File: src/rtl/pwm_seq_pkg.sv
// Shared types and defaults for the PWM duty sequencer.
// PWM_SEQ_SOFTSTOP_EN adds the STOPPING state to the encoding.
package pwm_seq_pkg;

  localparam int DW_DEFAULT   = 10;
  localparam int STEP_DEFAULT = 4;

  typedef enum logic [2:0] {
    IDLE     = 3'd0,
    RAMP     = 3'd1,
    RUN      = 3'd2,
`ifdef PWM_SEQ_SOFTSTOP_EN
    STOPPING = 3'd3,
`endif
    FAULT    = 3'd4
  } state_t;

endpackage

File: src/rtl/pwm_duty_sequencer_duty_ramp.sv
// Registered duty word that steps toward a target by STEP when enabled,
// clamping at the target so it never overshoots in either direction.
module duty_ramp
  import pwm_seq_pkg::*;
#(
  parameter int DW   = DW_DEFAULT,
  parameter int STEP = STEP_DEFAULT
) (
  input  logic          clk,
  input  logic          rst,
  input  logic          step_en,
  input  logic          clr,
  input  logic [DW-1:0] tgt,
  output logic [DW-1:0] d,
  output logic          done
);

  localparam logic [DW:0] STEP_W = (DW+1)'(STEP);

  logic [DW:0]   d_w;
  logic [DW:0]   tgt_w;
  logic [DW:0]   up_sum;
  logic [DW:0]   dn_diff;
  logic [DW-1:0] d_step;

  // One extra bit keeps the carry/borrow visible so the clamp also covers
  // saturation at 0 and at full scale.
  always_comb begin
    d_w     = {1'b0, d};
    tgt_w   = {1'b0, tgt};
    up_sum  = d_w + STEP_W;
    dn_diff = d_w - STEP_W;
    d_step  = d;
    if (d_w < tgt_w) begin
      d_step = (up_sum >= tgt_w) ? tgt : up_sum[DW-1:0];
    end else if (d_w > tgt_w) begin
      d_step = (dn_diff[DW] || (dn_diff < tgt_w)) ? tgt : dn_diff[DW-1:0];
    end
    done = (d_step == tgt);
  end

  always_ff @(posedge clk or posedge rst) begin
    if (rst) begin
      d <= '0;
    end else if (clr) begin
      d <= '0;
    end else if (step_en) begin
      d <= d_step;
    end
  end

endmodule

File: src/rtl/pwm_duty_sequencer.sv
// Soft-start/soft-stop sequencer for the PWM duty word with latched fault shutdown.
// Define PWM_SEQ_SOFTSTOP_EN to ramp down on stop; otherwise stop cuts duty at once.
module pwm_duty_sequencer
  import pwm_seq_pkg::*;
#(
  parameter int STEP = STEP_DEFAULT,
  parameter int DW   = DW_DEFAULT
) (
  input  logic          clk,
  input  logic          rst,
  input  logic          tick,
  input  logic          start,
  input  logic          stop,
  input  logic [DW-1:0] target,
  input  logic          fault,
  input  logic          fault_clr,
  output logic [DW-1:0] d,
  output logic          en,
  output logic          at_target,
  output logic          busy,
  output logic          fault_latched
);

  state_t        state_q;
  state_t        state_d;
  logic [DW-1:0] tgt_q;
  logic [DW-1:0] ramp_tgt;
  logic          latch;
  logic          step_en;
  logic          clr;
  logic          done;
  logic          busy_d;

  duty_ramp #(
    .DW   (DW),
    .STEP (STEP)
  ) u_ramp (
    .clk     (clk),
    .rst     (rst),
    .step_en (step_en),
    .clr     (clr),
    .tgt     (ramp_tgt),
    .d       (d),
    .done    (done)
  );

  // Kept apart from the next-state logic so the ramp's done flag never
  // loops back into its own target select.
  always_comb begin
    latch    = 1'b0;
    ramp_tgt = tgt_q;
    if (!fault && !stop && tick && ((state_q == RAMP) || (state_q == RUN))) begin
      latch    = 1'b1;
      ramp_tgt = target;
    end
`ifdef PWM_SEQ_SOFTSTOP_EN
    if (state_q == STOPPING) begin
      ramp_tgt = '0;
    end
`endif
  end

  always_comb begin
    state_d = state_q;
    step_en = 1'b0;
    clr     = 1'b0;
    if (fault) begin
      state_d = FAULT;
      clr     = 1'b1;
    end else begin
      case (state_q)
        IDLE: begin
          if (start && !stop) state_d = RAMP;
        end
        RAMP, RUN: begin
          if (stop) begin
`ifdef PWM_SEQ_SOFTSTOP_EN
            state_d = STOPPING;
`else
            state_d = IDLE;
            clr     = 1'b1;
`endif
          end else if (tick) begin
            if (state_q == RAMP) begin
              step_en = 1'b1;
              if (done) state_d = RUN;
            end else if (target != d) begin
              state_d = RAMP;
            end
          end
        end
`ifdef PWM_SEQ_SOFTSTOP_EN
        STOPPING: begin
          if (start && !stop) begin
            state_d = RAMP;
          end else if (d == '0) begin
            state_d = IDLE;
          end else if (tick) begin
            step_en = 1'b1;
          end
        end
`endif
        FAULT: begin
          if (fault_clr) state_d = IDLE;
        end
        default: begin
          state_d = IDLE;
          clr     = 1'b1;
        end
      endcase
    end
  end

  always_comb begin
    busy_d = (state_d == RAMP);
`ifdef PWM_SEQ_SOFTSTOP_EN
    busy_d = busy_d || (state_d == STOPPING);
`endif
  end

  // Status outputs are registered from the next state so they switch on
  // the same edge as the state register.
  always_ff @(posedge clk or posedge rst) begin
    if (rst) begin
      state_q       <= IDLE;
      tgt_q         <= '0;
      en            <= 1'b0;
      at_target     <= 1'b0;
      busy          <= 1'b0;
      fault_latched <= 1'b0;
    end else begin
      state_q       <= state_d;
      if (latch) tgt_q <= target;
      en            <= (state_d != IDLE) && (state_d != FAULT);
      at_target     <= (state_d == RUN);
      busy          <= busy_d;
      fault_latched <= (state_d == FAULT);
    end
  end

endmodule

File: config.mk
export PLATFORM = ihp-sg13g2
export DESIGN_NAME = pwm_duty_sequencer
export DESIGN_NICKNAME = d
export VERILOG_FILES = /design/src/rtl/pwm_seq_pkg.sv /design/src/rtl/pwm_duty_sequencer_duty_ramp.sv /design/src/rtl/pwm_duty_sequencer.sv
export SDC_FILE = /design/constraint.sdc
export NUM_CORES = 1
export LEC_CHECK = 0
export BUFFER_PORTS_ARGS = -buffer_cell sg13g2_buf_2
export CAP_MARGIN = 20
export CORE_UTILIZATION = 62
export CTS_CLUSTER_DIAMETER = 200
export DETAILED_ROUTE_END_ITERATION = 6
export PLACE_DENSITY = 0.87
export SYNTH_ARGS = -nofsm -noshare
export SYNTH_HDL_FRONTEND = slang
export SYNTH_SLANG_ARGS = --single-unit
File: constraint.sdc
create_clock -name clk -period 3.5 [get_ports clk]
set_input_delay 0.7 -clock clk [delete_from_list [all_inputs] [get_ports clk]]
set_output_delay 0.7 -clock clk [all_outputs]
set_load 0.02 [all_outputs]
File: ihp-sg13g2_excerpts/config.mk
# From ihp-sg13g2/config.mk (excerpt)
# A value set with ?= is a default, which the design's own settings replace.
export DONT_USE_CELLS += \
sg13g2_lgcp_1 \
sg13g2_sighold \
sg13g2_slgcp_1 \
sg13g2_dfrbp_2
export MIN_ROUTING_LAYER    ?= Metal2
export MAX_ROUTING_LAYER    ?= Metal5
File: ihp-sg13g2_excerpts/tech.lef
# From ihp-sg13g2/lef/sg13g2_tech.lef (excerpt)
LAYER Metal1
  TYPE ROUTING ;
  DIRECTION HORIZONTAL ;
  PITCH 0.42 ;
  WIDTH 0.16 ;
END Metal1
LAYER Metal2
  TYPE ROUTING ;
  DIRECTION VERTICAL ;
  PITCH 0.48 ;
  WIDTH 0.20 ;
END Metal2
LAYER Metal3
  TYPE ROUTING ;
  DIRECTION HORIZONTAL ;
  PITCH 0.42 ;
  WIDTH 0.20 ;
END Metal3
LAYER Metal4
  TYPE ROUTING ;
  DIRECTION VERTICAL ;
  PITCH 0.48 ;
  WIDTH 0.20 ;
END Metal4
LAYER Metal5
  TYPE ROUTING ;
  DIRECTION HORIZONTAL ;
  PITCH 0.42 ;
  WIDTH 0.20 ;
END Metal5
# From ihp-sg13g2/lef/sg13g2_stdcell.lef (excerpt)
SITE CoreSite
  CLASS CORE ;
  SIZE 0.48 BY 3.78 ;
END CoreSite
File: ihp-sg13g2_excerpts/setRC.tcl
# From ihp-sg13g2/setRC.tcl (excerpt)
# Resistance in kohm and capacitance in pF, per um of wire. Final timing uses extracted values instead.
set_layer_rc -layer Metal2 -resistance 2.53519E-03 -capacitance 1.69121E-04
set_layer_rc -layer Metal3 -resistance 1.54329E-03 -capacitance 1.82832E-04
set_layer_rc -layer Metal4 -resistance 6.31424E-04 -capacitance 1.66454E-04
set_layer_rc -layer Metal5 -resistance 6.84051E-04 -capacitance 8.57431E-05
set_wire_rc -signal -resistance 2.07259E-03 -capacitance 1.73072E-04
set_wire_rc -clock -resistance 2.48603E-03 -capacitance 1.44812E-04
File: ihp-sg13g2_excerpts/cells.lib
/* Parts of the Liberty data used for synthesis and timing (excerpt, values as in the source). It
   holds, for a selection of cell families, the type with the most instances after synthesis of run
   1. Some cells of the worst setup path after layout of run 1 are included. Delay tables are given
   for some arcs of that path. Of an arc's conditions, only those that set its delay on the path are
   kept. The other tables are samples, cut to their first index points. Everything else is left out.
   */
/* ihp-sg13g2/lib/sg13g2_stdcell_typ_1p20V_25C.lib */
library (sg13g2_stdcell_typ_1p20V_25C) {
  delay_model : table_lookup;
  capacitive_load_unit (1,pf);
  leakage_power_unit : "1pW";
  time_unit : "1ns";
  voltage_unit : "1V";
  nom_temperature : 25;
  nom_voltage : 1.2;
  operating_conditions (sg13g2_stdcell_typ_1p20V_25C) {
    process : 1;
    temperature : 25;
    voltage : 1.2;
  }
  power_lut_template (POWER_7x7ds1) {
    variable_1 : input_transition_time;
    variable_2 : total_output_net_capacitance;
  }
  lu_table_template (TIMING_DELAY_7x7ds1) {
    variable_1 : input_net_transition;
    variable_2 : total_output_net_capacitance;
  }
  cell (sg13g2_a21oi_1) {
    area : 9.072;
    cell_leakage_power : 114.477;
    pin (Y) {
      direction : "output";
      function : "!((A1*A2)+B1)";
      max_capacitance : 0.3;
      internal_power () {
        related_pin : "B1";
        rise_power (POWER_7x7ds1) {
          index_1 ("0.0186, 0.0966, 0.174");
          index_2 ("0.001, 0.0234");
          values ( \
            "0.00220478, 0.00264468", \
            "0.00214634, 0.00240001", \
            "0.00229774, 0.00232475" \
          );
        }
      }
    }
    pin (A1) {
      direction : "input";
      capacitance : 0.00301392;
    }
    pin (A2) {
      direction : "input";
      capacitance : 0.00304949;
    }
    pin (B1) {
      direction : "input";
      capacitance : 0.00287829;
    }
  }
  cell (sg13g2_a221oi_1) {
    area : 14.5152;
    pin (Y) {
      direction : "output";
      function : "!((A1*A2)+(B1*B2)+C1)";
      max_capacitance : 0.3;
      timing () {
        related_pin : "C1";
        timing_sense : negative_unate;
        timing_type : combinational;
        when : "(!A1 * !A2 * B1 * !B2)";
        cell_fall (TIMING_DELAY_7x7ds1) {
          index_1 ("0.0186, 0.0966, 0.174, 0.3294, 0.6408, 1.263, 2.5074");
          index_2 ("0.001, 0.0234, 0.039, 0.0648, 0.108, 0.18, 0.3");
          values ( \
            "0.0251661, 0.0766591, 0.111326, 0.168722, 0.264718, 0.424709, 0.691215", \
            "0.0502462, 0.123242, 0.160686, 0.219104, 0.315089, 0.474931, 0.74202", \
            "0.0637931, 0.158347, 0.202122, 0.265656, 0.364101, 0.52419, 0.790467", \
            "0.0815354, 0.211204, 0.267073, 0.344023, 0.454387, 0.620766, 0.887927", \
            "0.104704, 0.288325, 0.364567, 0.465874, 0.603414, 0.796157, 1.0811", \
            "0.132301, 0.394867, 0.504128, 0.643297, 0.830224, 1.07615, 1.41609", \
            "0.161733, 0.529665, 0.689672, 0.893531, 1.15271, 1.49212, 1.93593" \
          );
        }
      }
    }
    pin (A1) {
      direction : "input";
      capacitance : 0.00296655;
    }
    pin (A2) {
      direction : "input";
      capacitance : 0.00300247;
    }
    pin (B1) {
      direction : "input";
      capacitance : 0.00292453;
    }
    pin (B2) {
      direction : "input";
      capacitance : 0.00302059;
    }
    pin (C1) {
      direction : "input";
      capacitance : 0.0028559;
    }
  }
  cell (sg13g2_inv_1) {
    area : 5.4432;
    cell_leakage_power : 63.0032;
    pin (Y) {
      direction : "output";
      function : "!(A)";
      max_capacitance : 0.3;
    }
    pin (A) {
      direction : "input";
      capacitance : 0.00286745;
    }
  }
  cell (sg13g2_nand2_1) {
    area : 7.2576;
    cell_leakage_power : 81.2456;
    pin (Y) {
      direction : "output";
      function : "!(A*B)";
      max_capacitance : 0.3;
    }
    pin (A) {
      direction : "input";
      capacitance : 0.00288593;
    }
    pin (B) {
      direction : "input";
      capacitance : 0.00297812;
    }
  }
  cell (sg13g2_nand3_1) {
    area : 9.072;
    pin (Y) {
      direction : "output";
      function : "!(A*B*C)";
      max_capacitance : 0.3;
      timing () {
        related_pin : "C";
        timing_sense : negative_unate;
        timing_type : combinational;
        cell_rise (TIMING_DELAY_7x7ds1) {
          index_1 ("0.0186, 0.0966, 0.174, 0.3294, 0.6408, 1.263, 2.5074");
          index_2 ("0.001, 0.0234, 0.039, 0.0648, 0.108, 0.18, 0.3");
          values ( \
            "0.0313866, 0.0958941, 0.139441, 0.211636, 0.330721, 0.53022, 0.861751", \
            "0.0617536, 0.139592, 0.184045, 0.255866, 0.375537, 0.575159, 0.906614", \
            "0.0792797, 0.175198, 0.224006, 0.298042, 0.417999, 0.617091, 0.948859", \
            "0.102656, 0.231595, 0.291776, 0.376799, 0.503878, 0.705288, 1.03718", \
            "0.132787, 0.314283, 0.394878, 0.504831, 0.656829, 0.876483, 1.21634", \
            "0.167397, 0.421963, 0.536974, 0.685804, 0.887002, 1.15827, 1.54223", \
            "0.202573, 0.555001, 0.719473, 0.935239, 1.21367, 1.58174, 2.07117" \
          );
        }
      }
    }
    pin (A) {
      direction : "input";
      capacitance : 0.00287977;
    }
    pin (B) {
      direction : "input";
      capacitance : 0.00300949;
    }
    pin (C) {
      direction : "input";
      capacitance : 0.00297917;
    }
  }
  cell (sg13g2_nor2_1) {
    area : 7.2576;
    cell_leakage_power : 82.9235;
    pin (Y) {
      direction : "output";
      function : "!(A+B)";
      max_capacitance : 0.3;
      internal_power () {
        related_pin : "B";
        rise_power (POWER_7x7ds1) {
          index_1 ("0.0186, 0.0966");
          index_2 ("0.001, 0.0234, 0.039");
          values ( \
            "0.00214703, 0.00254861, 0.00255102", \
            "0.00206685, 0.00230515, 0.00233929" \
          );
        }
      }
    }
    pin (A) {
      direction : "input";
      capacitance : 0.00304068;
    }
    pin (B) {
      direction : "input";
      capacitance : 0.00291906;
    }
  }
  cell (sg13g2_nor4_2) {
    area : 21.7728;
    pin (Y) {
      direction : "output";
      function : "!(A+B+C+D)";
      max_capacitance : 0.6;
      timing () {
        related_pin : "C";
        timing_sense : negative_unate;
        timing_type : combinational;
        cell_rise (TIMING_DELAY_7x7ds1) {
          index_1 ("0.0186, 0.0966, 0.174, 0.3294, 0.6408, 1.263, 2.5074");
          index_2 ("0.001, 0.0468, 0.078, 0.1296, 0.216, 0.36, 0.6");
          values ( \
            "0.0914896, 0.366506, 0.550948, 0.855455, 1.36546, 2.2153, 3.6316", \
            "0.115165, 0.392629, 0.577629, 0.883228, 1.39341, 2.24354, 3.6603", \
            "0.13108, 0.416917, 0.602156, 0.908036, 1.41844, 2.26848, 3.6865", \
            "0.153907, 0.466131, 0.653109, 0.959166, 1.47017, 2.32141, 3.73868", \
            "0.184139, 0.555214, 0.753106, 1.06475, 1.57717, 2.42881, 3.84633", \
            "0.230443, 0.693614, 0.92144, 1.25852, 1.78741, 2.64101, 4.05772", \
            "0.308915, 0.898428, 1.17894, 1.57503, 2.16212, 3.05847, 4.48963" \
          );
        }
      }
    }
    pin (A) {
      direction : "input";
      capacitance : 0.00575888;
    }
    pin (B) {
      direction : "input";
      capacitance : 0.00571716;
    }
    pin (C) {
      direction : "input";
      capacitance : 0.00567206;
    }
    pin (D) {
      direction : "input";
      capacitance : 0.00553397;
    }
  }
}
Word-level counts from Yosys, hierarchy flattened
Cells that the tools add are included.
{"block": "totals", "register_bits": 27, "input_bits": 17, "output_inout_bits": 14, "wordCells": 61}
{"block": "op_classes", "n_addsub": 2, "order_cmp": 4, "n_eq_ne": 9, "n_mux": 25, "reduce_logical": 14}
{"cell": "10-bit 2-to-1 mux", "count": 7}
{"cell": "3-bit 2-to-1 mux", "count": 8}
{"cell": "10-bit by 3-bit adder with 11-bit output, second input constant", "count": 1}
{"cell": "11-bit by 10-bit >= comparator with 1-bit output", "count": 1}
{"cell": "11-bit by 10-bit < comparator with 1-bit output", "count": 1}
{"cell": "10-bit by 3-bit subtractor with 11-bit output, second input constant", "count": 1}
{"cell": "10-bit equality test", "count": 1}
{"cell": "10-bit greater-than comparator", "count": 1}
{"cell": "10-bit < comparator", "count": 1}
{"cell": "10-bit != test", "count": 1}
{"cell": "3-bit one-hot mux with 3 select lines", "count": 1}
{"cell": "1-bit 2-to-1 mux", "count": 8}
{"cell": "3-bit by 1-bit equality test with 1-bit output, second input constant", "count": 2}
{"cell": "3-bit by 2-bit equality test with 1-bit output, second input constant", "count": 2}
{"cell": "3-bit equality test, second input constant", "count": 2}
{"cell": "1-bit logical AND", "count": 5}
{"cell": "2-bit OR reduction", "count": 2}
{"cell": "3-bit logical NOT", "count": 1}
{"cell": "3-bit != test, second input constant", "count": 1}
{"cell": "3-bit nonzero test", "count": 1}
{"cell": "1-bit logical NOT", "count": 2}
{"cell": "1-bit logical OR", "count": 2}
{"cell": "1-bit one-hot mux with 2 select lines", "count": 1}
{"cell": "2-bit nonzero test", "count": 1}

Depth between registers and ports, before layout
Gate-level depths: netlist of run 1.
{"block": "logic_depth", "ltp_word": 19, "depth_mapped": 19, "mapped_depth_nobuf": 14}

By module
A second synthesis of run 1 with hierarchy kept.
{"block": "unflattened", "hier_cells": 398, "area_unflattened_um2": 4934.9}
{"module": "duty_ramp", "instances": 1, "cells_each": 328, "area_per_inst_um2": 3603.1, "seq_area_each_um2": 489.9}
{"module": "pwm_duty_sequencer", "instances": 1, "cells_each": 70, "area_per_inst_um2": 1331.8, "seq_area_each_um2": 685.8}

Worst setup path before layout of run 1
Ideal clock, no wire load.
{"block": "synth_timing", "kind": "input port to flip-flop", "from": "in fault", "to": "reg state_q[0]", "setup_time_ns": 0.125, "t_arrival_ns": 2.547, "t_required_ns": 3.375, "setup_slack_ns": 0.828, "stages": 16, "path_buffers": 3, "path_cell_list": "or3_1 -> buf_1 -> nor3_1 -> buf_1 -> mux2_1 -> a221oi_1 -> nand4_1 -> or2_1 -> buf_4 -> nand3_1 -> a22oi_1 -> or3_1 -> nor4_2 -> nand4_1 -> nand3_1 -> nand3_1"}
{"block": "synth_between", "elab_chain_len": 17, "word_cells_on_any_way": 21, "cone_classes": "order compare: 4; eq/ne: 1; mux: 11; reduce/logical: 5"}
{"element": "from (decl)", "line_no": "pwm_duty_sequencer.sv:15", "rtl": "input logic fault,"}
{"element": "1-bit logical NOT", "line_no": "pwm_duty_sequencer.sv:52", "rtl": "if (!fault && !stop && tick && ((state_q == RAMP) || (state_q == RUN))) begin"}
{"element": "1-bit logical AND (3 in series)", "line_no": "pwm_duty_sequencer.sv:52"}
{"element": "10-bit 2-to-1 mux", "line_no": "pwm_duty_sequencer.sv:52"}
{"element": "11-bit by 10-bit < comparator with 1-bit output", "line_no": "pwm_duty_sequencer_duty_ramp.sv:37", "rtl": "d_step = (dn_diff[DW] || (dn_diff < tgt_w)) ? tgt : dn_diff[DW-1:0];"}
{"element": "1-bit logical OR", "line_no": "pwm_duty_sequencer_duty_ramp.sv:37"}
{"element": "10-bit 2-to-1 mux", "line_no": "pwm_duty_sequencer_duty_ramp.sv:37"}
{"element": "10-bit 2-to-1 mux", "line_no": "pwm_duty_sequencer_duty_ramp.sv:36", "rtl": "end else if (d_w > tgt_w) begin"}
{"element": "10-bit 2-to-1 mux", "line_no": "pwm_duty_sequencer_duty_ramp.sv:34", "rtl": "if (d_w < tgt_w) begin"}
{"element": "10-bit equality test", "line_no": "pwm_duty_sequencer_duty_ramp.sv:39", "rtl": "done = (d_step == tgt);"}
{"element": "3-bit 2-to-1 mux", "line_no": "pwm_duty_sequencer.sv:86", "rtl": "if (done) state_d = RUN;"}
{"element": "3-bit 2-to-1 mux", "line_no": "pwm_duty_sequencer.sv:84", "rtl": "if (state_q == RAMP) begin"}
{"element": "3-bit 2-to-1 mux", "line_no": "pwm_duty_sequencer.sv:83", "rtl": "end else if (tick) begin"}
{"element": "3-bit 2-to-1 mux", "line_no": "pwm_duty_sequencer.sv:76", "rtl": "if (stop) begin"}
{"element": "3-bit one-hot mux with 3 select lines", "line_no": "pwm_duty_sequencer.sv:71", "rtl": "case (state_q)"}
{"element": "3-bit 2-to-1 mux (*)", "line_no": "pwm_duty_sequencer.sv:67", "rtl": "if (fault) begin"}
{"element": "to (signal assigned)", "line_no": "pwm_duty_sequencer.sv:132", "rtl": "state_q <= state_d;"}
{"element": "to (decl)", "line_no": "pwm_duty_sequencer.sv:24", "rtl": "state_t state_q;"}
Mark *: on every way between the ends. The rest lies on a longest branch, timed or not.
A chain may end at the register's enable or synchronous reset.

Worst setup path in the final report of run 1
Same ends and word-level chain as after synthesis.

The excerpt's cells in the synthesized netlist of run 1
{"lib_cell": "nor2_1", "count": 35, "total_area_um2": 254.0}
{"lib_cell": "a21oi_1", "count": 32, "total_area_um2": 290.3}
{"lib_cell": "nand2_1", "count": 30, "total_area_um2": 217.7}
{"lib_cell": "inv_1", "count": 30, "total_area_um2": 163.3}
{"lib_cell": "nand3_1", "count": 23, "total_area_um2": 208.7}
{"lib_cell": "a221oi_1", "count": 17, "total_area_um2": 246.8}
{"lib_cell": "nor4_2", "count": 1, "total_area_um2": 21.8}
{"lib_cell": "types not in the excerpt (29)", "count": 271, "total_area_um2": 3998.3}
{"lib_cell": "total", "count": 439, "total_area_um2": 5400.9}

Worst setup path after layout of run 1, arc by arc
Loads are pin plus wire capacitance. Wire resistance can move a delay away from a plain table lookup.
{"block": "layout_launch", "kind": "input port to flip-flop", "port_arrival_ns": 0.7000}
{"lib_cell": "buf_2", "arc": "A -> X", "edge_in_out": "fall -> fall", "input_wire_delay_ns": 0.0000, "input_slew_ns": 0.0001, "load_cap_pF": 0.0172, "arc_delay_ns": 0.0740}
{"lib_cell": "nor3_2", "arc": "A -> Y", "edge_in_out": "fall -> rise", "input_wire_delay_ns": 0.0002, "input_slew_ns": 0.0377, "load_cap_pF": 0.0080, "arc_delay_ns": 0.1075}
{"lib_cell": "nand3_1", "arc": "B -> Y", "edge_in_out": "rise -> fall", "input_wire_delay_ns": 0.0000, "input_slew_ns": 0.0910, "load_cap_pF": 0.0201, "arc_delay_ns": 0.1995}
{"lib_cell": "buf_4", "arc": "A -> X", "edge_in_out": "fall -> fall", "input_wire_delay_ns": 0.0003, "input_slew_ns": 0.1900, "load_cap_pF": 0.0443, "arc_delay_ns": 0.1591}
{"lib_cell": "buf_1", "arc": "A -> X", "edge_in_out": "fall -> fall", "input_wire_delay_ns": 0.0011, "input_slew_ns": 0.0522, "load_cap_pF": 0.0279, "arc_delay_ns": 0.1325}
{"lib_cell": "mux2_1", "arc": "S -> X", "edge_in_out": "fall -> fall", "input_wire_delay_ns": 0.0001, "input_slew_ns": 0.0922, "load_cap_pF": 0.0278, "arc_delay_ns": 0.2131}
{"lib_cell": "a221oi_1", "arc": "B1 -> Y", "edge_in_out": "fall -> rise", "input_wire_delay_ns": 0.0001, "input_slew_ns": 0.1033, "load_cap_pF": 0.0045, "arc_delay_ns": 0.1556}
{"lib_cell": "nand4_1", "arc": "A -> Y", "edge_in_out": "rise -> fall", "input_wire_delay_ns": 0.0000, "input_slew_ns": 0.1260, "load_cap_pF": 0.0192, "arc_delay_ns": 0.2463}
{"lib_cell": "nor2_1", "arc": "B -> Y", "edge_in_out": "fall -> rise", "input_wire_delay_ns": 0.0003, "input_slew_ns": 0.2439, "load_cap_pF": 0.0302, "arc_delay_ns": 0.3042}
{"lib_cell": "nand2_2", "arc": "B -> Y", "edge_in_out": "rise -> fall", "input_wire_delay_ns": 0.0005, "input_slew_ns": 0.2811, "load_cap_pF": 0.0036, "arc_delay_ns": 0.0911}
{"lib_cell": "a221oi_1", "arc": "B1 -> Y", "edge_in_out": "fall -> rise", "input_wire_delay_ns": 0.0000, "input_slew_ns": 0.0535, "load_cap_pF": 0.0051, "arc_delay_ns": 0.1447}
{"lib_cell": "a221oi_1", "arc": "C1 -> Y", "edge_in_out": "rise -> fall", "input_wire_delay_ns": 0.0000, "input_slew_ns": 0.1325, "load_cap_pF": 0.0126, "arc_delay_ns": 0.0994}
{"lib_cell": "nor4_2", "arc": "C -> Y", "edge_in_out": "fall -> rise", "input_wire_delay_ns": 0.0003, "input_slew_ns": 0.1203, "load_cap_pF": 0.0069, "arc_delay_ns": 0.1562}
{"lib_cell": "nand4_1", "arc": "D -> Y", "edge_in_out": "rise -> fall", "input_wire_delay_ns": 0.0001, "input_slew_ns": 0.1258, "load_cap_pF": 0.0189, "arc_delay_ns": 0.2618}
{"lib_cell": "nand3_1", "arc": "C -> Y", "edge_in_out": "fall -> rise", "input_wire_delay_ns": 0.0005, "input_slew_ns": 0.2358, "load_cap_pF": 0.0047, "arc_delay_ns": 0.1064}
{"lib_cell": "nand3_1", "arc": "B -> Y", "edge_in_out": "rise -> fall", "input_wire_delay_ns": 0.0000, "input_slew_ns": 0.0774, "load_cap_pF": 0.0029, "arc_delay_ns": 0.0849}
{"block": "layout_capture", "t_arrival_ns": 3.2403, "t_required_ns": 3.5722, "setup_slack_ns": 0.3319}

==> results of run 1 <==
[where the power goes]
group          total [mW]  switching, mW  internal, mW
Clock               0.117         0.0642        0.0529
Combinational       0.111         0.0681        0.0426
Sequential          0.384        0.00558         0.378
Total               0.612          0.138         0.474
[final timing paths]
check,start,to,slack (ps),depth (start not counted)
max in group asynchronous,rst,u_ramp.d[0]$_DFFE_PP0P_,2200,4
min in group asynchronous,rst,tgt_q[9]$_DFFE_PP0P_,720,2
worst min-delay path,tgt_q[1]$_DFFE_PP0P_,tgt_q[1]$_DFFE_PP0P_,390,1
worst min register to register,tgt_q[1]$_DFFE_PP0P_,tgt_q[1]$_DFFE_PP0P_,390,1
worst max register to register,u_ramp.d[6]$_DFFE_PP0P_,state_q[0]$_DFF_PP0_,370,12
worst max-delay path,fault,state_q[0]$_DFF_PP0_,330,16
[per-layer routing]
layer | track usage [%] | wire (µm) | up-vias
Metal1 | - | - | 1625
Metal2 | 28.1 | 6100 | 1586
Metal3 | 15.5 | 5280 | 250
Metal4 | 1.31 | 1520 | 16
Metal5 | 0 | 96 | -
[kinds of logic after synthesis]
logic type | synth area share, %
compound gates | 21.5
xor+xnor | 6.18
buf+inv | 10.8
flops | 21.8
mux | 5.41
simple gates | 34.3
[placed cells by master, fill, tap and decap left out, types with 6 or more instances in the layout]
cell	Yosys	layout
nor4_1	8	8
nor2b_1	17	17
or2_1	9	9
o21ai_1	28	28
nor2_1	35	35
a221oi_1	17	17
nand2b_1	15	15
inv_1	30	30
a21o_1	11	11
a22oi_1	16	16
xnor2_1	21	21
a21oi_1	32	32
dfrbpq_1	24	24
buf_1	16	31
buf_2	12	30
and2_1	12	12
nand3_1	23	23
nor3_1	11	11
or3_1	6	6
nand2_1	30	30
buf_4	6	6
mux2_1	14	14
nand4_1	12	12
[per-stage QoR]
step	power [mW]	util [%]	setup WS (ps)	std cells	area, µm²
detailed placement	0.496	65.5	221	464	5510
global route	0.632	66.4	157	469	5580
finish	0.612	66.4	332	469	5580
floorplan	0.466	-	828	439	5400
global placement	0.493	65.5	293	464	5510
CTS	0.611	66.4	422	469	5580
[critical path: stages]
cell      delay [ps]
buf_2             70
nor3_2           110
nand3_1          200
buf_4            160
buf_1            130
mux2_1           210
a221oi_1         160
nand4_1          250
nor2_1           300
nand2_2           90
a221oi_1         140
a221oi_1         100
nor4_2           160
nand4_1          260
nand3_1          110
nand3_1           80
[cell type report]
type                       count  share of cell area (%)
inverter                      32                    3.19
sequential                    24                    21.1
multi-input combinational    346                    65.3
clock buffer                   5                    1.30
timing repair buffer          62                    9.17
[state kept, by name (all words and copies together) (netlist names)]
name and count:
tgt_q 10, u_ramp.d 10, state_q 2, en 1, fault_latched 1
==> impl_results.md, run 1 <==
- Outcome: complete, no violations
- Largest net degree at the start of global routing: 9
- Worst EP arrival: 3240 ps
- Root Buffer: buf_4
- All-Layer GR Usage: 10.8%
- Mapped cell area: 0.00540 mm²
- Clock Latency Late Sink: 200 ps
- Clk pin slew, worst setup/hold paths: approximately 50 ps
- Area of the multi-input gates: roughly 0.0036 mm²
- Max Cap Viol: 0
- Rel. slew slack: 80.0%
- Worst Setup Start Kind: input pin
- Setup crit end kind: flop
- Pwr per Cell Area: 110 mW/mm²
- # DRC: 0
- HP Class: reg2reg
- Final worst path period need: 3170 ps
- Vias after detailed routing: 3477
- Synth Warn #: 1
- Worst clock skew: 10.3 ps
- Period utilization: 90.5%
- Die W: around 130 µm
- RSZ-0062 raised after global routing: false
- Initial antenna violation count: 0
- Routed WL per cell: 27.7 µm
- Peak VDD IR: 1.17 mV
- WP data required: 3570 ps
- Setup CP Type: in2reg
- Num rows: 24
- Initial DRC Count: 470
- I/O pin cnt: 31
- Max Clk Rate: between 300 and 400 MHz
- Post-CTS Resized: 0
- Die ar.: around 0.016 mm²
- Post-CTS Setup Repair Bufs: 0
- Yosys top cell by area: dfrbpq_1
- TritonCTS clock tree: done
- Clk sinks: 24
- Core area: 0.00840 mm²
- WL final: approximately 13000 µm
- Leakage power: 200 nW
- CTS hold repair buffers: 0
- Final Hold Fails: 0
- Worst-path fanout max: 8
- Share of layout cells above drive strength 1: between 10 and 15%
- Nets: between 400 and 500
- Antenna-violating nets left: 0
- H-tree Lvls: 2
- Routed vias/inst: 7.41
- DRT Pass-1 Iters: 5
- Average footprint of a synthesized cell: 12.3 µm²
- Clock buffer depth: 2
- RePlAce Congestion: 0.571
- Worst hold slack: 390 ps
- Tap Cells: 0
- Grt total ovfl: 0
- Max-slew violations: 0
- Top-area cell type share of the netlist area: between 20% and 30%
- Global-route wire length before repair: 20300 µm
- Hpwl dp: 10500 µm
- Fill cells: roughly 450
- Cts bufs inserted: 5
- Worst-Margin Slew: approximately 500 ps
- Count leader, synth: nor2_1
- Top post-synthesis cells by count: nor2_1 (35), a21oi_1 (32), inv_1 (30), nand2_1 (30), o21ai_1 (28)
- Flops & latches, synth: 24
- Prevailing post-synth register cell: dfrbpq_1
- Seq. cell area: 0.00118 mm²
- Port bufs: 30
- Inserted Diodes: 0
- Total negative slack: 0 ps
- Vias in the first global route: ~3200
- Finish-stage setup viols: 0
- Top post-synthesis cells by area: dfrbpq_1 (22%), xnor2_1 (5.6%), a21oi_1 (5.4%)
- Sequential share of the synthesized area: between 20% and 30%
- Gate Count Post-Synth: 439
- Starting density of the core: 64.3%
- Area Growth Syn to Fin: 3.33%
- Max-fanout violation count: 0
- Yosys cell types: 36
- Synthesized Nets: 456
- Die Y: 128 µm
Power figures use the tool's default switching activity.
==> inputs of run 2 (changes only) <==
--- a/config.mk
+++ b/config.mk
@@ -11,6 +11,7 @@
 export CTS_CLUSTER_DIAMETER = 200
 export DETAILED_ROUTE_END_ITERATION = 6
 export PLACE_DENSITY = 0.87
+export REMOVE_ABC_BUFFERS = 1
 export SYNTH_ARGS = -nofsm -noshare
 export SYNTH_HDL_FRONTEND = slang
 export SYNTH_SLANG_ARGS = --single-unit
==> impl_results.md, run 2 (same netlist as run 1, synthesis figures left out) <==
- Final core occ: 66.5% (was 66.4%)
- Final Hold Fails: 0 (unchanged)
- CTS hold repair buffers: 0 (unchanged)
- Nets: 490 (was 488)
- WP data required: 3580 ps (was 3570 ps)
- Pwr per Cell Area: 110 mW/mm² (about the same)
- All-Layer GR Usage: 11.2% (was 10.8%)
- Initial DRC Count: 418 (was 470)
- Cell Count, Final, Fillers Out: 471 (was 469)
- Max-slew violations: 0 (unchanged)
- Peak VDD IR: 1.41 mV (was 1.17 mV)
- Most frequent cells in the layout: nor2_1 (35), buf_1 (33), a21oi_1 (32) (was nor2_1 (35), a21oi_1 (32), buf_1 (31))
- Worst-Margin Slew: 429 ps (was 500 ps)
- H-tree Lvls: 2 (unchanged)
- Global-route wire length before repair: 20900 µm (was 20300 µm)
- RSZ-0062 raised after global routing: false (unchanged)
- Core area: 0.00840 mm² (unchanged)
- WL final: 13200 µm (was 13000 µm)
- Period utilization: 91.6% (was 90.5%)
- Share of layout cells above drive strength 1: 10.2% (about the same)
- Clk pin slew, worst setup/hold paths: 50 ps (about the same)
- Hpwl dp: 10700 µm (was 10500 µm)
- # DRC: 0 (unchanged)
- Cts bufs inserted: 5 (unchanged)
- Worst EP arrival: 3290 ps (was 3240 ps)
- Max-fanout violation count: 0 (unchanged)
- Die W: 128 µm (unchanged)
- Placed cell area: 0.00552 mm² (was 0.00551 mm²)
- Depth of the worst register-to-register path: 14 (was 12)
- Rel. slew slack: 82.9% (was 80.0%)
- Leakage power: 199 nW (was 200 nW)
- Largest net degree at the start of global routing: 9 (unchanged)
- Inserted Diodes: 0 (unchanged)
- Post-CTS Setup Repair Bufs: 0 (unchanged)
- Initial antenna violation count: 0 (unchanged)
- Worst clock skew: 11.6 ps (was 10.3 ps)
- Grt total ovfl: 0 (unchanged)
- Routed WL per cell: 28.1 µm (was 27.7 µm)
- Post-CTS Resized: 0 (unchanged)
- Setup CP Type: in2reg (unchanged)
- RePlAce Congestion: 0.575 (was 0.571)
- Clock buffer depth: 2 (unchanged)
- TritonCTS clock tree: done (unchanged)
- Fill cells: 450 (was 453)
- Outcome: complete, no violations (unchanged)
- Placed Cells: 466 (was 464)
- Vias in the first global route: 3234 (was 3192)
- Clk sinks: 24 (unchanged)
- I/O pin cnt: 31 (unchanged)
- Port bufs: 30 (unchanged)
- Total Power: 0.615 mW (was 0.612 mW)
- Max Clk Rate: 312 MHz (was 316 MHz)
- Die ar.: 0.0165 mm² (unchanged)
- Vias after detailed routing: 3510 (was 3477)
- Antenna-violating nets left: 0 (unchanged)
- Finish-stage setup viols: 0 (unchanged)
- Area Growth Syn to Fin: 3.49% (was 3.33%)
- Max Cap Viol: 0 (unchanged)
- Clock Latency Late Sink: 200 ps (about the same)
- Worst-path fanout max: 8 (unchanged)
- Hold path depth: 1 (unchanged)
- Die Y: 128 µm (unchanged)
- HP Class: reg2reg (unchanged)
- Total negative slack: 0 ps (unchanged)
- Commonest non-fill, non-tap cell in the layout: nor2_1 (unchanged)
- Tap Cells: 0 (unchanged)
- Final worst path period need: 3210 ps (was 3170 ps)
- Leading registers by flop count: tgt_q x10, u_ramp.d x10, state_q x2 (unchanged)
- Routed vias/inst: 7.45 (was 7.41)
- Worst Setup Start Kind: input pin (unchanged)
- Num rows: 24 (unchanged)
- Setup crit end kind: flop (unchanged)
- Root Buffer: buf_4 (unchanged)
- Post-Layout Inst Area: 0.00559 mm² (was 0.00558 mm²)
- DRT Pass-1 Iters: 4 (was 5)
- Starting density of the core: 64.3% (unchanged)
==> run 2: changes by cell type in the layout (fill, tap and decap cells not counted), sizes merged <==
| cell | previous run | this run |
|---|---|---|
| buf | 67 | 69 |
==> run 2: path summary, 6_finish.rpt <==
path                                 startpoint                       to  slack (ps)
max in group asynchronous                   rst  u_ramp.d[3]$_DFFE_PP0P_        2190
max                                       fault     state_q[0]$_DFF_PP0_         290
min in group asynchronous                   rst     state_q[0]$_DFF_PP0_         740
min                        tgt_q[0]$_DFFE_PP0P_     tgt_q[0]$_DFFE_PP0P_         380
max reg2reg                state_q[0]$_DFF_PP0_     state_q[0]$_DFF_PP0_         580
min reg2reg                tgt_q[0]$_DFFE_PP0P_     tgt_q[0]$_DFFE_PP0P_         380
==> run 2: cell type report <==
class	instances	area, µm²	area share (%)
Clock buffer	5	72.6	1.30
Inverter	32	178	3.18
Multi-Input combinational cell	346	3640	65.2
Sequential cell	24	1180	21.0
Timing Repair Buffer	64	521	9.32
==> run 2: through the flow <==
stage / setup WS (ps) / hold WS (ps)
3_5_place_dp: 175 / 367
4_1_cts: 381 / 381
3_3_place_gp: 231 / 348
5_1_grt: 81.2 / 398
6_report: 294 / 381
2_1_floorplan: 110 / 334
==> run 2: critical path: stages <==
cell	delay [ps]
buf_2	70
nor3_2	100
nand3_1	250
buf_1	230
a21oi_2	180
xnor2_1	110
nor3_1	130
a221oi_1	170
nor2_1	330
nand3_1	350
nand3_1	120
mux2_1	110
nand4_1	230
nand3_1	110
nand3_1	80
==> run 2: metal layers <==
metal | routed length (µm) | up-vias | track usage [%]
Metal1 | - | 1625 | -
Metal2 | 5960 | 1592 | 28.8
Metal3 | 5600 | 276 | 16.7
Metal4 | 1560 | 17 | 0.959
Metal5 | 86 | - | 0
==> run 2: where the power goes <==
| group | internal [mW] | switching (mW) | total, mW |
|---|---|---|---|
| registers | 0.378 | 0.00549 | 0.384 |
| logic | 0.0441 | 0.0699 | 0.114 |
| clock network | 0.0529 | 0.0639 | 0.117 |
==> inputs of run 3 (changes only) <==
--- a/config.mk
+++ b/config.mk
@@ -5,9 +5,11 @@
 export SDC_FILE = /design/constraint.sdc
 export NUM_CORES = 1
 export LEC_CHECK = 0
+export ABC_AREA = 1
 export BUFFER_PORTS_ARGS = -buffer_cell sg13g2_buf_2
 export CAP_MARGIN = 20
-export CORE_UTILIZATION = 62
+export CORE_ASPECT_RATIO = 1.25
+export CORE_UTILIZATION = 60
 export CTS_CLUSTER_DIAMETER = 200
 export DETAILED_ROUTE_END_ITERATION = 6
 export PLACE_DENSITY = 0.87
==> impl_results.md, run 3 <==
- Antenna-violating nets left: 0 (unchanged)
- Max-slew violations: 0 (unchanged)
- Worst-path fanout max: 8 (unchanged)
- Initial DRC Count: 224 (was 418)
- Setup CP Type: in2reg (unchanged)
- Initial antenna violation count: 0 (unchanged)
- Clk sinks: 24 (unchanged)
- DRT Pass-1 Iters: 4 (unchanged)
- Worst EP arrival: 3240 ps (was 3290 ps)
- WL final: 9390 µm (was 13200 µm)
- Die W: 109 µm (was 128 µm)
- Pwr per Cell Area: 150 mW/mm² (was 110 mW/mm²)
- Core area: 0.00671 mm² (was 0.00840 mm²)
- Prevailing post-synth register cell: dfrbpq_1 (unchanged)
- Yosys top cell by area: dfrbpq_1 (unchanged)
- Area Growth Syn to Fin: 9.26% (was 3.49%)
- Leakage power: 152 nW (was 199 nW)
- Routed WL per cell: 22.9 µm (was 28.1 µm)
- Final Hold Fails: 0 (unchanged)
- Period utilization: 90.5% (was 91.6%)
- Grt total ovfl: 0 (unchanged)
- Final worst path period need: 3170 ps (was 3210 ps)
- All-Layer GR Usage: 9.57% (was 11.2%)
- RR Startpoint: state_q[0]$_DFF_PP0_ (unchanged)
- H-tree Lvls: 2 (unchanged)
- Clk pin slew, worst setup/hold paths: 40 ps (was 50 ps)
- Most frequent cells in the layout: nand2_1 (80), inv_1 (47), nor2_1 (42) (was nor2_1 (35), buf_1 (33), a21oi_1 (32))
- Largest net degree at the start of global routing: 9 (unchanged)
- Vias in the first global route: 2434 (was 3234)
- Die Y: 128 µm (about the same)
- Outcome: complete, no violations (unchanged)
- Flops & latches, synth: 24 (unchanged)
- Worst clock skew: 10.4 ps (was 11.6 ps)
- TritonCTS clock tree: done (unchanged)
- RePlAce Congestion: 0.491 (was 0.575)
- Rel. slew slack: 86.1% (was 82.9%)
- Vias after detailed routing: 2584 (was 3510)
- Total negative slack: 0 ps (unchanged)
- CTS hold repair buffers: 0 (unchanged)
- Global-route wire length before repair: 14900 µm (was 20900 µm)
- Clock Latency Late Sink: 200 ps (about the same)
- Inserted Diodes: 0 (unchanged)
- Count leader, synth: nand2_1 (was nor2_1)
- WP data required: 3570 ps (was 3580 ps)
- Max Cap Viol: 0 (unchanged)
- Post-CTS Setup Repair Bufs: 0 (unchanged)
- Sequential share of the synthesized area: 28.4% (was 21.8%)
- Max-fanout violation count: 0 (unchanged)
- Average footprint of a synthesized cell: 11.3 µm² (was 12.3 µm²)
- Leading registers by flop count: tgt_q x10, u_ramp.d x10, state_q x2 (unchanged)
- Post-CTS Resized: 0 (unchanged)
- Routed vias/inst: 6.30 (was 7.45)
- Top post-synthesis cells by area: dfrbpq_1 (28%), nand2_1 (14%), nor2_1 (7.4%) (was dfrbpq_1 (22%), xnor2_1 (5.6%), a21oi_1 (5.4%))
- CP Launch Point: stop (was fault)
- Finish-stage setup viols: 0 (unchanged)
- Commonest non-fill, non-tap cell in the layout: nand2_1 (was nor2_1)
- Root Buffer: buf_4 (unchanged)
- Total Power: 0.676 mW (was 0.615 mW)
- Num rows: 24 (unchanged)
- RSZ-0062 raised after global routing: false (unchanged)
- I/O pin cnt: 31 (unchanged)
- Max Clk Rate: 316 MHz (was 312 MHz)
- Port bufs: 30 (unchanged)
- Gate Count Post-Synth: 367 (was 439)
- Setup crit end kind: flop (unchanged)
- Starting density of the core: 61.6% (was 64.3%)
- # DRC: 0 (unchanged)
- Nets: 429 (was 490)
- Tap Cells: 0 (unchanged)
- Worst-Margin Slew: 348 ps (was 429 ps)
- Mapped cell area: 0.00413 mm² (was 0.00540 mm²)
- Clock buffer depth: 2 (unchanged)
- HP Class: reg2reg (unchanged)
- Worst Setup Start Kind: input pin (unchanged)
- Synth Warn #: 1 (unchanged)
- Hpwl dp: 7620 µm (was 10700 µm)
- Die ar.: 0.0140 mm² (was 0.0165 mm²)
- Peak VDD IR: 1.86 mV (was 1.41 mV)
- Yosys cell types: 27 (was 36)
- Share of layout cells above drive strength 1: 16.6% (was 10.2%)
- Top-area cell type share of the netlist area: 28.4% (was 21.8%)
- Cts bufs inserted: 5 (unchanged)
- Hold path start: fault_latched$_DFF_PP0_ (was tgt_q[0]$_DFFE_PP0P_)
- Top post-synthesis cells by count: nand2_1 (80), inv_1 (47), nor2_1 (42), o21ai_1 (32), dfrbpq_1 (24) (was nor2_1 (35), a21oi_1 (32), inv_1 (30), nand2_1 (30), o21ai_1 (28))
## run 3: changes by cell type after synthesis, sizes merged, moves of 12 or more
cell	change
a21oi	-14
a221oi	-15
and2	-12
buf	-31
inv	+21
mux2	-14
nand2	+60
nor2	+12
## run 3: worst max-delay path, cell delays in order
cell,delay (ps)
buf_2,60
nor2_2,70
nand2_2,70
nor3_2,140
nand2_2,190
buf_1,140
o21ai_1,300
nand2_2,110
nand2_1,70
nand3_1,80
nand2_1,50
nand2_1,50
nand2_1,40
nand2_1,50
nand2_1,40
nand2_1,130
a21oi_2,200
a21oi_1,160
nand2_1,60
nand2_1,50
nand2_1,50
nand2_1,80
nor2_1,100
nand2_2,80
nand2_1,40
nand2_1,70
nand2_1,50
## run 3: worst paths after layout
check / to / slack (ps) / cells past startpoint
worst min register to register: fault_latched$_DFF_PP0_ / 360 / 2
max in group asynchronous: tgt_q[8]$_DFFE_PP0P_ / 2100 / 4
worst max register to register: en$_DFF_PP0_ / 670 / 25
min in group asynchronous: u_ramp.d[2]$_DFFE_PP0P_ / 840 / 2
worst max-delay path: en$_DFF_PP0_ / 330 / 27
worst min-delay path: fault_latched$_DFF_PP0_ / 360 / 2
## run 3: cell type report
| cell class | count | area [µm²] |
|---|---|---|
| Sequential cell | 24 | 1180 |
| Clock buffer | 5 | 72.6 |
| Multi-Input combinational cell | 284 | 2590 |
| Timing Repair Buffer | 44 | 376 |
| Fill cell | 381 | 2190 |
| Inverter | 53 | 299 |
## run 3: where the power goes
group          internal (mW)  switching [mW]  total [mW]
Sequential             0.379         0.00232       0.381
Combinational         0.0586           0.120       0.179
Clock                 0.0528          0.0629       0.116
Total                  0.490           0.185       0.676
## run 3: metal layers
layer   routed length (µm)  global-route usage, %
Metal4                1040                   1.26
Metal3                3740                   12.9
Metal5                  26                      0
Metal2                4580                   26.6
## run 3: kinds of logic (layout without fill, tap and decap cells)
logic type / count (synthesis) / in the layout / synth area share, %
AO/OA/AOI/OAI: 73 / 73 / 17.7
XOR/XNOR: 17 / 17 / 5.97
buffers and inverters: 59 / 102 / 8.82
flip-flops: 24 / 24 / 28.4
AND/OR/NAND/NOR: 194 / 194 / 39.1
## run 3: per-stage QoR
step / cells / setup slack, ps / hold slack (ps) / util, % / area (µm²)
3_5_place_dp: 405 / 200 / 338 / 66.3 / 4440
4_1_cts: 410 / 386 / 355 / 67.3 / 4520
3_3_place_gp: 405 / 232 / 343 / 66.3 / 4440
2_1_floorplan: 361 / 590 / 309 / - / 4070
5_1_grt: 410 / 60.1 / 378 / 67.3 / 4520
6_report: 410 / 333 / 355 / 67.3 / 4520
